File: src/rtl/uart_fifo_pkg.sv
// rtl/uart_fifo_pkg.sv - register map, status bit positions and TX launcher states
package uart_fifo_pkg;

  localparam logic [1:0] REG_DATA   = 2'd0;
  localparam logic [1:0] REG_STATUS = 2'd1;
  localparam logic [1:0] REG_CTRL   = 2'd2;

  localparam int ST_TX_NFULL  = 0;
  localparam int ST_RX_NEMPTY = 1;
  localparam int ST_RX_OVF    = 2;
  localparam int ST_TX_EMPTY  = 3;
  localparam int ST_TX_DROP   = 4;

  typedef enum logic [1:0] {
    TX_IDLE  = 2'd0,
    TX_START = 2'd1,
    TX_GUARD = 2'd2
  } tx_state_e;

endpackage

File: src/rtl/sync_fifo.sv
// rtl/sync_fifo.sv - synchronous FIFO with a registered count
// A pop on a full FIFO frees the slot for a push in the same cycle.
module sync_fifo #(
  parameter int W          = 8,
  parameter int DEPTH_LOG2 = 4
) (
  input  logic                  clkMain,
  input  logic                  rst,
  input  logic                  push,
  input  logic [W-1:0]          push_data,
  input  logic                  pop,
  output logic [W-1:0]          head,
  output logic                  full,
  output logic                  empty,
  output logic [DEPTH_LOG2:0]   count
);

  localparam int PW = DEPTH_LOG2;
  localparam int CW = DEPTH_LOG2 + 1;
  localparam logic [CW-1:0] DEPTH = {1'b1, {PW{1'b0}}};

  logic [W-1:0]  mem [0:(1 << DEPTH_LOG2) - 1];
  logic [PW-1:0] wr_ptr;
  logic [PW-1:0] rd_ptr;
  logic          push_ok;
  logic          pop_ok;

  assign empty   = (count == '0);
  assign full    = (count == DEPTH);
  assign pop_ok  = pop & ~empty;
  assign push_ok = push & (~full | pop_ok);
  assign head    = mem[rd_ptr];

  always_ff @(posedge clkMain) begin
    if (push_ok) begin
      mem[wr_ptr] <= push_data;
    end
  end

  always_ff @(posedge clkMain) begin
    if (rst) begin
      wr_ptr <= '0;
      rd_ptr <= '0;
      count  <= '0;
    end else begin
      if (push_ok) begin
        wr_ptr <= wr_ptr + PW'(1);
      end
      if (pop_ok) begin
        rd_ptr <= rd_ptr + PW'(1);
      end
      case ({push_ok, pop_ok})
        2'b10:   count <= count + CW'(1);
        2'b01:   count <= count - CW'(1);
        default: ;
      endcase
    end
  end

endmodule

File: src/rtl/uart_fifo_ctrl.sv
// rtl/uart_fifo_ctrl.sv - memory-mapped UART controller with RX/TX FIFOs
// Register accesses act once per rising edge of enable_i; holding it high is a no-op.
module uart_fifo_ctrl #(
  parameter int DATA_W       = 8,
  parameter int DEPTH_LOG2   = 4,
  parameter int RX_INT_LEVEL = 1
) (
  input  logic              clkMain,
  input  logic              rst,
  input  logic              enable_i,
  input  logic              readEnable_i,
  input  logic [1:0]        regSel_i,
  input  logic [31:0]       dataSave_i,
  output logic [31:0]       dataLoad_o,
  output logic              int_o,
  input  logic              rxdReady_i,
  input  logic [DATA_W-1:0] rxdData_i,
  input  logic              txdBusy_i,
  output logic              txdStart_o,
  output logic [DATA_W-1:0] txdData_o
);

  import uart_fifo_pkg::*;

  localparam int CW = DEPTH_LOG2 + 1;
  localparam logic [CW-1:0] RX_LVL = CW'(RX_INT_LEVEL);

  logic              enable_q;
  logic              access;
  logic              rd_acc;
  logic              wr_acc;
  logic              rx_pop;
  logic              rx_full;
  logic              rx_empty;
  logic [DATA_W-1:0] rx_head;
  logic [CW-1:0]     rx_count;
  logic              tx_push;
  logic              tx_pop;
  logic              tx_full;
  logic              tx_empty;
  logic [DATA_W-1:0] tx_head;
  logic [CW-1:0]     tx_count;
  logic              rx_ovf;
  logic              tx_drop;
  logic [1:0]        ctrl;
  tx_state_e         tx_state;
  logic              unused_bits;

  assign unused_bits = ^dataSave_i[31:DATA_W];

  always_ff @(posedge clkMain) begin
    if (rst) begin
      enable_q <= 1'b0;
    end else begin
      enable_q <= enable_i;
    end
  end

  assign access  = enable_i & ~enable_q;
  assign rd_acc  = access & readEnable_i;
  assign wr_acc  = access & ~readEnable_i;
  assign rx_pop  = rd_acc & (regSel_i == REG_DATA);
  assign tx_push = wr_acc & (regSel_i == REG_DATA);
  assign tx_pop  = (tx_state == TX_START);

  sync_fifo #(.W(DATA_W), .DEPTH_LOG2(DEPTH_LOG2)) u_rx_fifo (
    .clkMain   (clkMain),
    .rst       (rst),
    .push      (rxdReady_i),
    .push_data (rxdData_i),
    .pop       (rx_pop),
    .head      (rx_head),
    .full      (rx_full),
    .empty     (rx_empty),
    .count     (rx_count)
  );

  sync_fifo #(.W(DATA_W), .DEPTH_LOG2(DEPTH_LOG2)) u_tx_fifo (
    .clkMain   (clkMain),
    .rst       (rst),
    .push      (tx_push),
    .push_data (dataSave_i[DATA_W-1:0]),
    .pop       (tx_pop),
    .head      (tx_head),
    .full      (tx_full),
    .empty     (tx_empty),
    .count     (tx_count)
  );

  // A new overflow/drop in the same cycle as a clear leaves the flag set.
  always_ff @(posedge clkMain) begin
    if (rst) begin
      rx_ovf  <= 1'b0;
      tx_drop <= 1'b0;
      ctrl    <= 2'b01;
    end else begin
      if (rxdReady_i & rx_full & ~rx_pop) begin
        rx_ovf <= 1'b1;
      end else if (wr_acc & (regSel_i == REG_STATUS) & dataSave_i[ST_RX_OVF]) begin
        rx_ovf <= 1'b0;
      end
      if (tx_push & tx_full & ~tx_pop) begin
        tx_drop <= 1'b1;
      end else if (wr_acc & (regSel_i == REG_STATUS) & dataSave_i[ST_TX_DROP]) begin
        tx_drop <= 1'b0;
      end
      if (wr_acc & (regSel_i == REG_CTRL)) begin
        ctrl <= dataSave_i[1:0];
      end
    end
  end

  always_ff @(posedge clkMain) begin
    if (rst) begin
      tx_state <= TX_IDLE;
    end else begin
      case (tx_state)
        TX_IDLE:  if (!tx_empty && !txdBusy_i) tx_state <= TX_START;
        TX_START: tx_state <= TX_GUARD;
        default:  tx_state <= TX_IDLE;
      endcase
    end
  end

  assign txdStart_o = (tx_state == TX_START);
  assign txdData_o  = txdStart_o ? tx_head : '0;

  always_ff @(posedge clkMain) begin
    if (rst) begin
      int_o <= 1'b0;
    end else begin
      int_o <= (ctrl[0] & (rx_count >= RX_LVL)) | (ctrl[1] & tx_empty);
    end
  end

  always_comb begin
    dataLoad_o = '0;
    case (regSel_i)
      REG_DATA: begin
        if (!rx_empty) begin
          dataLoad_o = 32'(rx_head);
        end
      end
      REG_STATUS: begin
        dataLoad_o[ST_TX_NFULL]  = ~tx_full;
        dataLoad_o[ST_RX_NEMPTY] = ~rx_empty;
        dataLoad_o[ST_RX_OVF]    = rx_ovf;
        dataLoad_o[ST_TX_EMPTY]  = tx_empty;
        dataLoad_o[ST_TX_DROP]   = tx_drop;
        dataLoad_o[15:8]         = 8'(rx_count);
        dataLoad_o[23:16]        = 8'(tx_count);
      end
      REG_CTRL: dataLoad_o[1:0] = ctrl;
      default:  dataLoad_o = '0;
    endcase
  end

endmodule

File: config.mk
export PLATFORM = ihp-sg13g2
export DESIGN_NAME = uart_fifo_ctrl
export DESIGN_NICKNAME = d
export VERILOG_FILES = /design/src/rtl/uart_fifo_pkg.sv /design/src/rtl/sync_fifo.sv /design/src/rtl/uart_fifo_ctrl.sv
export SDC_FILE = /design/constraint.sdc
export NUM_CORES = 1
export LEC_CHECK = 0
export ABC_AREA = 1
export BUFFER_PORTS_ARGS = -buffer_cell sg13g2_buf_2
export CAP_MARGIN = 20
export CORE_MARGIN = 30
export CORE_UTILIZATION = 50
export DETAILED_ROUTE_END_ITERATION = 12
export PLACE_DENSITY = 0.7
export SYNTH_ARGS = -nofsm -noshare
export SYNTH_HDL_FRONTEND = slang
export SYNTH_HIERARCHICAL = 1
export SYNTH_SLANG_ARGS = --single-unit
File: constraint.sdc
create_clock -name clkMain -period 1.8 [get_ports clkMain]
set_input_delay 0.36 -clock clkMain [delete_from_list [all_inputs] [get_ports clkMain]]
set_output_delay 0.36 -clock clkMain [all_outputs]
set_load 0.02 [all_outputs]
# Yosys cells after proc, flatten, opt, wreduce, memory -nomap -nowiden
# Memory sizes are Yosys's and may differ from the RTL's. A register that Yosys moved wholly into a read port is not among the register bits.
# Index checks and enable logic that the tools add are counted.
[classes]
add_sub_neg = 8
magnitude_cmp = 1
n_eq_ne = 10
n_mux = 23
n_bitwise = 30
reduce_logical = 11
[op_table]
columns = ["operator", "count"]
rows = [
  ["$pmux W13 S2", 1],
  ["$mux W8", 3],
  ["$pmux W5 S2", 2],
  ["$and A1 B1 Y1", 19],
  ["$add A4 B1 Y4 const B", 4],
  ["$mux W4", 4],
  ["$add A5 B1 Y5 const B", 2],
  ["$eq A5 B5 Y1 const B", 2],
  ["$logic_not A5 Y1", 2],
  ["$sub A5 B1 Y5 const B", 2],
  ["$eq A2 B1 Y1 const B", 4],
  ["$mux W1", 8],
  ["$not A1 Y1", 8],
  ["$reduce_bool A2 Y1", 4],
  ["$eq A2 B2 Y1 const B", 3],
  ["$pmux W2 S3", 1],
  ["$pmux W3 S2", 1],
  ["$ge A5 B1 Y1 const B", 1],
  ["$logic_not A2 Y1", 2],
  ["$pmux W2 S2", 1],
  ["$mux W3", 1],
  ["$or A1 B1 Y1", 3],
  ["$logic_not A1 Y1", 2],
  ["$mux W2", 1],
  ["2 further kinds", 2],
]
[totals]
register_bits = 34
ram_bits = 256
input_bits = 48
output_inout_bits = 42
word_cells = 97
memories = 2
[memory_table]
columns = ["name", "depth", "word_bits", "read_ports", "rd_clocked_by_memory_dff", "write_ports", "line", "text"]
rows = [
  ["u_rx_fifo.mem", 16, 8, 1, 1, 1, "sync_fifo.sv:22", "logic [W-1:0] mem [0:(1 << DEPTH_LOG2) - 1];"],
  ["u_tx_fifo.mem", 16, 8, 1, 1, 1, "sync_fifo.sv:22", ""],
]

# Logic depth before layout (Yosys ltp)
# Gate-level depths: netlist of the first run.
[logic_depth]
word_depth = 9
ltp_mapped = 14
ltp_nobuf = 13

# Cells and area by module
# The synthesis of the first run kept the hierarchy.
[modules_own_cells]
columns = ["module", "n_inst", "cells_per_inst", "area_per_inst_um2", "seq_area_each_um2"]
rows = [
  ["sync_fifo at u_rx_fifo", 1, 819, 12760.5, 7103.4],
  ["sync_fifo at u_tx_fifo", 1, 819, 12753.4, 7103.4],
  ["uart_fifo_ctrl", 1, 107, 1197.5, 391.9],
]

# Worst setup path after synthesis of the first run
# OpenSTA, ideal clock, no wires.
[synth_timing]
path_type = "in2reg"
from = "input regSel_i[0]"
to = "memory u_rx_fifo.mem[11][3]"
setup_ns = 0.128
arrival_ns = 1.364
required_time_ns = 1.672
slack_ns = 0.308
stages = 11
path_buffers = 1
path_cell_list = "nor2_1 -> nand4_1 -> inv_1 -> nand2b_2 -> nand2_2 -> inv_4 -> nand2_2 -> nor2_2 -> nand2_2 -> buf_8 -> o21ai_1"
[synth_via]
elab_chain_cells = 7
[synth_lines]
columns = ["item", "line", "text"]
rows = [
  ["start, declared", "uart_fifo_ctrl.sv:12", "input logic [1:0] regSel_i,"],
  ["$logic_not A2 Y1", "uart_fifo_ctrl.sv:62", "assign rx_pop = rd_acc & (regSel_i == REG_DATA);"],
  ["$and A1 B1 Y1", "uart_fifo_ctrl.sv:62", ""],
  ["net rx_pop", "uart_fifo_ctrl.sv:32", "logic rx_pop;"],
  ["$and A1 B1 Y1", "sync_fifo.sv:30", "assign pop_ok = pop & ~empty;"],
  ["$or A1 B1 Y1", "sync_fifo.sv:31", "assign push_ok = push & (~full | pop_ok);"],
  ["$and A1 B1 Y1", "sync_fifo.sv:31", ""],
  ["$mux W1", "sync_fifo.sv:35", "if (push_ok) begin"],
  ["$mux W1 (not written as such)", "sync_fifo.sv:36", "mem[wr_ptr] <= push_data;"],
  ["end, declared", "sync_fifo.sv:22", ""],
]
# The timed path passes the listed nets, and every way through them passes these cells.

==> key figures, run 1 <==
Outcome
  – Status: finished with violations
  – Failing checks: negative setup slack

Route
  – Metal2 WL: 27200 µm
  – DR WL Metal3: 24000 µm
  – WL Metal4: 1290 µm
  – DR pass1 iterations: 5
  – Via count of the routed design: 12600
  – Residual DRC: 0
  – DR iter-0 viols: 647
  – Vias per cell: 5.60
  – Uppermost layer routed: Metal5
  – Routed Antenna Nets: 0
  – WL/cell: 23.3 µm
  – Total Wirelength: 52500 µm

Synthesis
  – Synth warn: 5
  – Gate Count Post-Synth: 1745
  – Post-synthesis register bit count: 298
  – Synthesized-area fraction occupied by xor and xnor cells: 0.326%
  – Mux contribution to synthesized area: 0%
  – Synth Area per Inst: 15.3 µm²
  – Compound-Gate Fraction of Synth Area: 16.4%
  – Simple-gate area share of the yosys netlist: 21.1%
  – Main combinational cell family by area after synthesis: simple AND/OR/NAND/NOR gates
  – Synth cell types: 31
  – Synthesized cell area: 26700 µm²
  – Sequential share of the synthesized area: 54.7%

Clocking
  – Root Buffer: buf_8
  – Number of clock sinks: 298
  – H-tree levels: 3
  – Worst-skew pair later-pin latency: 0.31 ns
  – Clk buf depth: 3
  – CTS tree: done
  – CTS Buf Count: 47
  – Clock transition at path regs: 0.03 ns

STA
  – PnR worst setup slack: -0.0685 ns
  – Endpoints failing setup: 9
  – Normalized max-slew margin: 89.0%
  – Pins Over Slew Limit: 0
  – Worst-margin pin slew: 0.276 ns
  – Tcrit/Tclk final: 104%
  – Fmax achieved: 0.535 GHz
  – Clock skew: 0.0114 ns
  – Fin. Hold Viols: 0
  – RSZ-0062 raised after global routing: true
  – Shortest period the worst path allows: 1.87 ns
  – Hold slack final: 0.185 ns
  – Max-fanout violation count: 0

Setup path
  – FF-to-FF setup slack: 0.32 ns
  – WP data required: 1.44 ns
  – Worst setup path end: dataLoad_o[0]
  – Maximum fanout along the worst path: 8
  – R2r worst-path depth: 11
  – Worst r2r src: enable_q
  – Worst Path Arrival: 1.51 ns
  – CP startpoint kind: flop
  – Setup CP Type: flop to output pin
  – Crit Reg-Reg Endpoint: u_rx_fifo/mem[5][1]
  – Critical Path End Type: output pin

Power and ir drop
  – P_sw: 2560 µW
  – Leakage power: 1.45 µW
  – Total Power: 15900 µW
  – Clock share of power: 35.3%
  – Switching Share: 16.1%
  – Cell Int Power: 13300 µW
  – Pwr/cell area: 482 nW/µm²
  – Peak VDD IR: 13500 µV
  – Logic pwr share: 5.0%
  – Flop pwr share: 59.7%

Global route
  – Total track usage: 7.95%
  – First-pass GRT wire length: 81500 µm
  – Grt ovf: 0
  – Initial antenna violation count: 0
  – Vias in the first global route: 12300
  – Pin count of the biggest net entering global routing: 9

Floorplanning
  – Core Region: 53200 µm²
  – Top Ports: 90
  – Die ar.: 84800 µm²
  – Initial Util: 50.2%
  – Tap cell count: 0
  – Die height: 291 µm
  – Row count: 61
  – Die W: 291 µm

Place
  – Hpwl dp: 39800 µm
  – GP Congestion: 0.512
  – Port Buffers: 51
  – Placed cell count: 2188

Layout
  – Final #Nets: 2294
  – Fill cells: 2774
  – FF+latch area: 14600 µm²
  – Ratio of cells with drive above 1 in the final layout: 13.6%
  – Area growth, synth to finish: 23.4%
  – # diodes: 0
  – Multi-input gate area: 10200 µm²
  – Layout Cells excl Fill: 2247

Job
  – MaxCap Viol Count: 0

Hold path
  – Hold crit path type: input pin to flop
[cell usage in the layout, fill, tap and decap left out, drive strengths merged]
cell / n
nand3b: 1
nor4: 1
nor2b: 27
inv: 163
nand2: 387
nand2b: 31
a21oi: 124
and2: 11
xnor2: 5
xor2: 1
dfrbpq: 298
nor3: 21
nor2: 58
nand4: 2
tiehi: 298
buf: 311
and3: 2
a22oi: 7
nand3: 135
o21ai: 350
tielo: 14
[critical path: stages, from the launching register on]
cell	delay, ns
dfrbpq_2	0.24
buf_8	0.12
buf_16	0.08
buf_16	0.06
nand2_2	0.04
nand3_1	0.05
nand3_1	0.11
and2_2	0.14
a22oi_1	0.10
inv_1	0.06
o21ai_1	0.09
buf_2	0.13
[cells by family (layout without fill, tap and decap cells)]
group	Yosys count	count (layout)
and+or+nand+nor	676	676
AOI/OAI and AO/OA	481	481
DFF	298	298
buffers and inverters	280	474
xor gates and xnor gates	6	6
other	4	312
[how the worst min path moves through the flow]
stage                   startpoint             endpoint  slack (ns)  cells after the start
6_report                 txdBusy_i          tx_state[0]        0.18                      2
3_5_place_dp   u_tx_fifo/mem[8][4]  u_tx_fifo/mem[8][4]        0.28                      2
3_3_place_gp   u_tx_fifo/rd_ptr[3]                 flop        0.27                      1
4_1_cts                  txdBusy_i          tx_state[0]        0.15                      2
2_1_floorplan  u_rx_fifo/rd_ptr[3]                 flop        0.26                      1
5_1_grt                  txdBusy_i          tx_state[0]        0.14                      2
[state kept, by name, summed over array words and instances, names as in the netlist, 4 cells and up, named ones only]
name	count
u_tx_fifo/mem	128
u_tx_fifo/wr_ptr	4
u_rx_fifo/mem	128
u_tx_fifo/count	5
u_rx_fifo/rd_ptr	4
u_tx_fifo/rd_ptr	4
u_rx_fifo/wr_ptr	4
u_rx_fifo/count	5
[through the flow]
| stage | TNS [ns] | instance area (µm²) | utilization [%] | worst slack, ns |
|---|---|---|---|---|
| 2_1_floorplan | 0 | 28900 | - | 0.308 |
| 3_3_place_gp | -0.0233 | 30100 | 56.5 | -0.0233 |
| 3_5_place_dp | 0 | 30100 | 56.5 | 0.00259 |
| 4_1_cts | -0.912 | 32700 | 61.5 | -0.121 |
| 5_1_grt | -2.39 | 33000 | 61.9 | -0.225 |
| 6_report | -0.408 | 33000 | 61.9 | -0.0685 |
[cell usage after synthesis]
cell	instances	area share [%]
a21oi_1	124	4.2
inv_1	158	3.2
a22oi_1	7	0.28
nor4_1	1	0.041
inv_4	3	0.12
nor2b_1	22	0.75
nand2_1	339	9.2
buf_4	8	0.43
inv_2	2	0.054
nor2b_2	5	0.24
nand2b_1	29	0.98
buf_1	79	2.1
xor2_1	1	0.054
dfrbpq_1	298	55
nor2_1	47	1.3
nand3_1	135	4.6
nor2_2	11	0.45
nand3b_1	1	0.048
tiehi	3	0.082
and2_1	11	0.37
buf_2	22	0.75
xnor2_1	5	0.27
and3_2	2	0.095
tielo	1	0.027
nand2b_2	2	0.11
nand4_1	2	0.082
o21ai_1	350	12
nand2_2	48	2.0
buf_8	8	0.71
nor3_2	7	0.43
nor3_1	14	0.48
[per-layer routing]
| metal | track usage [%] | vias to the layer above |
|---|---|---|
| Metal3 | 13.3 | 238 |
| Metal4 | 0.00503 | 2 |
| Metal2 | 19.0 | 5695 |
| Metal1 | - | 6650 |
| Metal5 | 0 | - |
[layout make-up]
cell class,count,share of cell area (%)
tie,312,6.87
clock buffer,50,6.29
timing repair buffer,261,8.75
inverter,163,2.80
sequential,298,44.3
multi-input combinational,1163,31.0
[timing repair]
| action | in CTS | in global routing |
|---|---|---|
| pin swaps | 45 | 28 |
| hold buffers | 0 | 0 |
| endpoints found under the setup margin | 16 | 16 |
| gates cloned | 0 | 0 |
| resized for setup | 96 | 31 |
| setup buffers | 8 | 2 |
[power groups by stage]
stage                     clock network (µW)  logic [µW]  registers (µW)
final                                   5610         797            9470
after global routing                    5880         897            9490
after CTS                               5650         774            9470
after detailed placement                   0         756            9540
after global placement                     0         733            9530
after floorplan                            0         547            9510
Power figures use the tool's default switching activity.
==> run 2, diff against run 1 <==
Settings changed: PLACE_DENSITY 0.7 to 0.67.
==> run 2 against run 1 <==
Compared with the run above:
- the run still ends with negative setup slack unresolved
- via count decreased by 0.62%
- flip-flop and latch count unchanged
- combinational power increased by 2%
- critical path depth unchanged
- cell area increased by 0.73%
- power about the same
==> key figures, run 2 (synthesis gave the netlist of run 1 again) <==
Setup path
  – CP max stage cell: dfrbpq_2
  – Buffer and inverter count on the worst path: 5 (unchanged)
  – Maximum fanout along the worst path: 8 (unchanged)
  – Delay-heaviest family, CP: buffers and inverters
  – Critical path, cell by cell: inv_2 -> buf_8 -> buf_4 -> a21oi_1 -> o21ai_1 -> nand3_1 -> nand3_1 -> nand2_2 -> inv_1 -> o21ai_1 -> buf_2
  – Critical Path End Type: output pin
  – Setup CP Type: flop to output pin
  – WP data required: 1.44 ns (about the same)
  – Critical path's largest stage delay: 0.21 ns (-0.03 ns)
  – CP startpoint kind: flop
  – Worst Path Arrival: 1.52 ns (about the same)

Route
  – DR pass1 iterations: 4 (-1)
  – Via count of the routed design: 12500 (-0.62%)
  – Routed Antenna Nets: 0 (unchanged)
  – Residual DRC: 0 (unchanged)
  – Total Wirelength: 50900 µm (-3.0%)
  – DR iter-0 viols: 627 (-3.1%)
  – Vias per cell: 5.56 (-0.66%)
  – WL/cell: 22.6 µm (-3.0%)

Layout
  – Most frequent cells in the layout: o21ai_1 (350), nand2_1 (333), tiehi (298)
  – Fill cells: 2797 (+0.83%)
  – Ratio of cells with drive above 1 in the final layout: 14.6% (+1.0 points)
  – Final instance area: 33200 µm² (+0.73%)
  – Commonest non-fill, non-tap cell in the layout: o21ai_1
  – Area growth, synth to finish: 24.3%
  – Final #Nets: 2295 (+0.044%)
  – # diodes: 0 (unchanged)
  – Biggest regs: u_rx_fifo/mem x128, u_tx_fifo/mem x128
  – FF+latch area: 14600 µm² (unchanged)
  – Multi-input gate area: 10300 µm² (+0.78%)

Global route
  – Pin count of the biggest net entering global routing: 9 (unchanged)
  – Most used routing layer: Metal2
  – Metal2 Track Usage GR: 19.4% (+0.39 points)
  – Grt ovf: 0 (unchanged)
  – Metal3 Usage GRT: 12.1% (-1.3 points)
  – GRT Metal4 Usage: 0.0403% (+0.035 points)
  – Total track usage: 7.68% (-0.26 points)
  – First-pass GRT wire length: 79100 µm (-2.9%)
  – Initial antenna violation count: 0 (unchanged)
  – Vias in the first global route: 12300 (-0.42%)

Hold path
  – Hold crit path type: input pin to flop

STA
  – Worst-margin pin slew: 0.314 ns (+0.0385 ns)
  – Fmax achieved: 0.533 GHz (-0.41%)
  – PnR worst setup slack: -0.0763 ns (-0.00773 ns)
  – Max-fanout violation count: 0 (unchanged)
  – Normalized max-slew margin: 87.5% (-1.5 points)
  – Clock skew: 0.00931 ns (-0.00211 ns)
  – Pins Over Slew Limit: 0 (unchanged)
  – Fin. Hold Viols: 0 (unchanged)
  – Tcrit/Tclk final: 104% (+0.43 points)
  – Shortest period the worst path allows: 1.88 ns (+0.00773 ns)
  – Endpoints failing setup: 6 (-3)
  – RSZ-0062 raised after global routing: true

Place
  – Dpl ws: 0.0184 ns (+0.0158 ns)
  – GP Congestion: 0.503 (-1.8%)
  – Hpwl dp: 38800 µm (-2.5%)
  – Port Buffers: 51 (unchanged)
  – Placed cell areas: 30100 µm² (+0.24%)

Clocking
  – Number of clock sinks: 298 (unchanged)
  – Clock transition at path regs: 0.03 ns (about the same)
  – Root Buffer: buf_8
  – Worst-skew pair later-pin latency: 0.31 ns (about the same)
  – CTS Buf Count: 47 (unchanged)
  – Cts hold-fix bufs: 0 (unchanged)
  – H-tree levels: 3 (unchanged)
  – Clk buf depth: 3 (unchanged)
  – CTS tree: done

Outcome
  – Failing checks: negative setup slack
  – Status: finished with violations

Floorplanning
  – Top Ports: 90 (unchanged)
  – Die height: 291 µm (unchanged)
  – Core Region: 53200 µm² (unchanged)
  – Die ar.: 84800 µm² (unchanged)
  – Die W: 291 µm (unchanged)
  – Row count: 61 (unchanged)
  – Initial Util: 50.2% (unchanged)
  – Tap cell count: 0 (unchanged)

Job
  – MaxCap Viol Count: 0 (unchanged)

Power and ir drop
  – Pwr/cell area: 478 nW/µm² (-0.73%)
  – Leakage power: 1.44 µW (-0.86%)
  – Peak VDD IR: 17500 µV (+29%)
[run 2: cell types whose count changed in the layout (fill, tap and decap cells not counted), sizes merged]
cell,change
buf,+1
[run 2: worst paths after layout]
path	slack, ns	start	cells past startpoint	end
setup reg to reg	0.32	enable_q	11	u_rx_fifo/mem[1][5]
hold / removal	0.19	txdBusy_i	2	tx_state[0]
setup / recovery	-0.08	flop	11	dataLoad_o[4]
hold reg to reg	0.28	u_tx_fifo/mem[6][5]	2	u_tx_fifo/mem[6][5]
[run 2: final cells by class]
| class | instances | area share (%) |
|---|---|---|
| flip-flops and latches | 298 | 44.0 |
| multi-input cells | 1163 | 31.0 |
| repair buffers | 262 | 9.17 |
| tie cells | 312 | 6.82 |
| clock buffers | 50 | 6.24 |
| inverters | 163 | 2.79 |
[run 2: through the flow]
stage	utilization [%]	setup TNS [ns]	std cells	total power [µW]	hold WS, ns
2_1_floorplan	-	0	2053	10100	0.257
3_3_place_gp	56.6	0	2189	10300	0.275
3_5_place_dp	56.6	0	2189	10300	0.281
4_1_cts	61.3	-0.650	2240	15900	0.166
5_1_grt	62.4	-1.83	2248	16300	0.150
6_report	62.4	-0.279	2248	15900	0.194
[run 2: per-layer routing]
layer,up-vias,wire length (µm)
Metal1,6645,-
Metal2,5627,27900
Metal3,235,21500
Metal4,0,1480
Metal5,-,0
[run 2: timing repair]
item / 4_1_cts / 5_1_grt
gates resized for setup: 81 / 68
endpoints found under the setup margin: 16 / 16
setup buffers: 2 / 8
pin swaps: 29 / 41
[run 2: worst register-to-register path, stage by stage, from the launching register on]
cell	delay, ns
dfrbpq_1	0.18
inv_1	0.03
nand4_1	0.14
inv_1	0.09
nand2b_2	0.10
nand2_2	0.10
inv_4	0.05
nand2_2	0.09
nor2_2	0.18
nand2_2	0.12
buf_1	0.16
o21ai_1	0.10
[run 2: report_power, final]
part / switching [µW] / internal, µW
Sequential: 110 / 9360
Clock: 1930 / 3660
Combinational: 517 / 297
==> run 3, diff against run 2 <==
Settings changed: SYNTH_HIERARCHICAL 1 to default.
==> run 3 against run 2 <==
Compared with the run above:
- the run now ends clean
- worst hold slack worse by 0.022 ns
- synthesized cell count decreased by 2.3%
- sequential power up 0.5%
- core utilization increased by 1.1 points
- via count decreased by 1.7%
- global-route usage grew 0.078 points
- count of clock-buffer cells in the layout stayed put
- routed wire length rose by 0.48%
- sequential share of layout area is 0.13 points higher
- final cell count fell by 2.6%
- critical path depth fell by 4
- die area shrank 0.54%
==> key figures, run 3 <==
STA
  – Normalized max-slew margin: 86.7% (-0.79 points)
  – Fmax achieved: 0.561 GHz (+5.2%)
  – Endpoints failing setup: 0 (-6)
  – Clock skew: 0.0112 ns (+0.00186 ns)
  – Pins Over Slew Limit: 0 (unchanged)
  – Tcrit/Tclk final: 99.1% (-5.1 points)
  – TNS Setup: 0 ns (+0.279 ns)
  – Worst-margin pin slew: 0.334 ns (+0.0198 ns)
  – Fin. Hold Viols: 0 (unchanged)
  – Shortest period the worst path allows: 1.78 ns (-0.0923 ns)
  – Max-fanout violation count: 0 (unchanged)
  – RSZ-0062 raised after global routing: true

Synthesis
  – Synth cell types: 30 (-3.2%)
  – Cell with the most instances after synthesis: nand2_1
  – Synthesized cell area: 26500 µm² (-0.68%)
  – Compound-Gate Fraction of Synth Area: 16.1% (-0.26 points)
  – Cell type with the largest total area after synthesis: dfrbpq_1
  – Most frequent cells after synthesis: nand2_1 (321), o21ai_1 (310), dfrbpq_1 (298)
  – Post-synth top area share: 55.0% (+0.37 points)
  – Synth Area per Inst: 15.6 µm² (+1.7%)
  – Mux contribution to synthesized area: 0% (unchanged)
  – Synth top area cells: dfrbpq_1 (55%), o21ai_1 (11%), nand2_1 (8.8%)
  – Main combinational cell family by area after synthesis: simple AND/OR/NAND/NOR gates
  – Post-synthesis register bit count: 298 (unchanged)
  – Main synth FF type: dfrbpq_1
  – Synthesized-area fraction occupied by xor and xnor cells: 0.219% (-0.11 points)
  – Simple-gate area share of the yosys netlist: 21.0% (-0.095 points)
  – Sequential share of the synthesized area: 55.0% (+0.37 points)
  – Synth warn: 1 (-4)
  – Gate Count Post-Synth: 1704 (-2.3%)

Clocking
  – Root Buffer: buf_8
  – CTS tree: done
  – Number of clock sinks: 298 (unchanged)
  – Clock transition at path regs: 0.02 ns (about the same)
  – Worst-skew pair later-pin latency: 0.31 ns (about the same)
  – CTS Buf Count: 47 (unchanged)
  – Cts hold-fix bufs: 0 (unchanged)
  – H-tree levels: 3 (unchanged)
  – Clk buf depth: 3 (unchanged)

Outcome
  – Status: completed

Setup path
  – Delay-heaviest family, CP: compound AO/OA/AOI/OAI gates
  – CP dominant cell by count: buf_8
  – Critical path, cell by cell: buf_16 -> buf_8 -> a21oi_1 -> a221oi_1 -> o21ai_1 -> a21oi_2 -> buf_8
  – Critical Path End Type: output pin
  – CP startpoint kind: flop
  – Critical path's largest stage delay: 0.25 ns (+0.04 ns)
  – Worst Path Arrival: 1.42 ns (-0.10 ns)
  – Maximum fanout along the worst path: 8 (unchanged)
  – Buffer and inverter count on the worst path: 3 (-2)
  – Setup CP Type: flop to output pin
  – CP max stage cell: dfrbpq_2
  – WP data required: 1.44 ns (about the same)

Place
  – Hpwl dp: 38700 µm (-0.49%)
  – GP Congestion: 0.496 (-1.4%)
  – Port Buffers: 51 (unchanged)

Layout
  – Final #Nets: 2237 (-2.5%)
  – Ratio of cells with drive above 1 in the final layout: 12.2% (-2.4 points)
  – # diodes: 0 (unchanged)
  – Biggest regs: u_rx_fifo.mem x128, u_tx_fifo.mem x128
  – Util after Layout: 63.5% (+1.1 points)
  – Most frequent cells in the layout: nand2_1 (315), o21ai_1 (310), tiehi (298)
  – Commonest non-fill, non-tap cell in the layout: nand2_1
  – Area growth, synth to finish: 24.8%

Global route
  – First-pass GRT wire length: 78900 µm (-0.24%)
  – Vias in the first global route: 12200 (-0.54%)
  – Initial antenna violation count: 0 (unchanged)
  – Grt ovf: 0 (unchanged)
  – Total track usage: 7.76% (+0.078 points)
  – Pin count of the biggest net entering global routing: 9 (unchanged)

Power and ir drop
  – Clock share of power: 35.2% (about the same)
  – Cell Int Power: 13300 µW (+0.19%)
  – Peak VDD IR: 10400 µV (-41%)
  – Logic pwr share: 4.8% (-0.3 points)
  – Flop pwr share: 60.0% (+0.4 points)
  – Switching Share: 15.9% (-0.23 points)
  – P_sw: 2520 µW (-1.5%)
  – Leakage power: 1.40 µW (-2.9%)
  – Pwr/cell area: 479 nW/µm² (+0.19%)

Floorplanning
  – Die W: 290 µm (-0.27%)
  – Initial Util: 50.9% (+0.70 points)
  – Tap cell count: 0 (unchanged)
  – Die ar.: 84300 µm² (-0.54%)
  – Row count: 60 (-1.6%)
  – Core Region: 52100 µm² (-2.0%)
  – Die height: 290 µm (-0.27%)
  – Top Ports: 90 (unchanged)

Route
  – Routed Antenna Nets: 0 (unchanged)
  – Total Wirelength: 51100 µm (+0.48%)
  – DR pass1 iterations: 7 (+3)
  – WL/cell: 23.3 µm (+3.1%)
  – Via count of the routed design: 12300 (-1.7%)
  – Residual DRC: 0 (unchanged)
  – Vias per cell: 5.62 (+0.93%)
  – DR iter-0 viols: 566 (-9.7%)

Hold path
  – Hold crit path type: input pin to flop

Job
  – MaxCap Viol Count: 0 (unchanged)
## run 3: repair_timing
item                       CTS  global route
setup buffers                4             7
setup endpoints to repair   16            38
gates resized for setup    109            63
pin swaps                   38            35
## run 3: cell type report
type | count | area (µm²)
fillers | 2644 | 19000
flip-flops and latches | 298 | 14600
multi-input cells | 1142 | 10100
repair buffers | 273 | 3420
tie cells | 312 | 2260
clock buffers | 50 | 2070
inverters | 115 | 666
## run 3: per-stage QoR
step | cells | hold WS (ns) | setup slack (ns) | power [µW] | area (µm²)
finish | 2190 | 0.172 | 0.0160 | 15900 | 33100
floorplan | 2014 | 0.257 | 0.291 | 10100 | 28800
global placement | 2129 | 0.272 | 0.0610 | 10300 | 29700
detailed placement | 2129 | 0.279 | 0.0000471 | 10300 | 29700
CTS | 2183 | 0.145 | -0.0164 | 15900 | 32500
global route | 2190 | 0.125 | -0.138 | 16300 | 33100
## run 3: layer usage
layer	vias to the layer above	wire, µm	global-route usage [%]	share of wire, %
Metal2	5487	28300	20.0	55
Metal3	272	21200	11.8	41
Metal4	4	1700	0.0705	3.3
Metal1	6535	-	-	-
Metal5	-	8	0	0.016
## run 3: logic make-up after synthesis
logic type             Yosys count
AO/OA/AOI/OAI                  458
XOR/XNOR                         4
buffers and inverters          262
flip-flops                     298
other                            2
AND/OR/NAND/NOR                680
## run 3: final timing paths
kind	from	end	slack, ns	depth (start not counted)
setup / recovery	flop	txdData_o[0]	0.02	7
hold / removal	txdBusy_i	tx_state[0]	0.17	2
setup reg to reg	u_rx_fifo.count[0]	u_rx_fifo.mem[15][6]	0.18	13
hold reg to reg	u_tx_fifo.mem[3][3]	u_tx_fifo.mem[3][3]	0.28	2
## run 3: power by group through the flow
stage | Clock, µW | Sequential [µW] | Combinational, µW
2_1_floorplan | 0 | 9550 | 515
4_1_cts | 5640 | 9510 | 722
3_3_place_gp | 0 | 9580 | 672
3_5_place_dp | 0 | 9590 | 689
5_1_grt | 5870 | 9530 | 858
6_report | 5590 | 9520 | 758
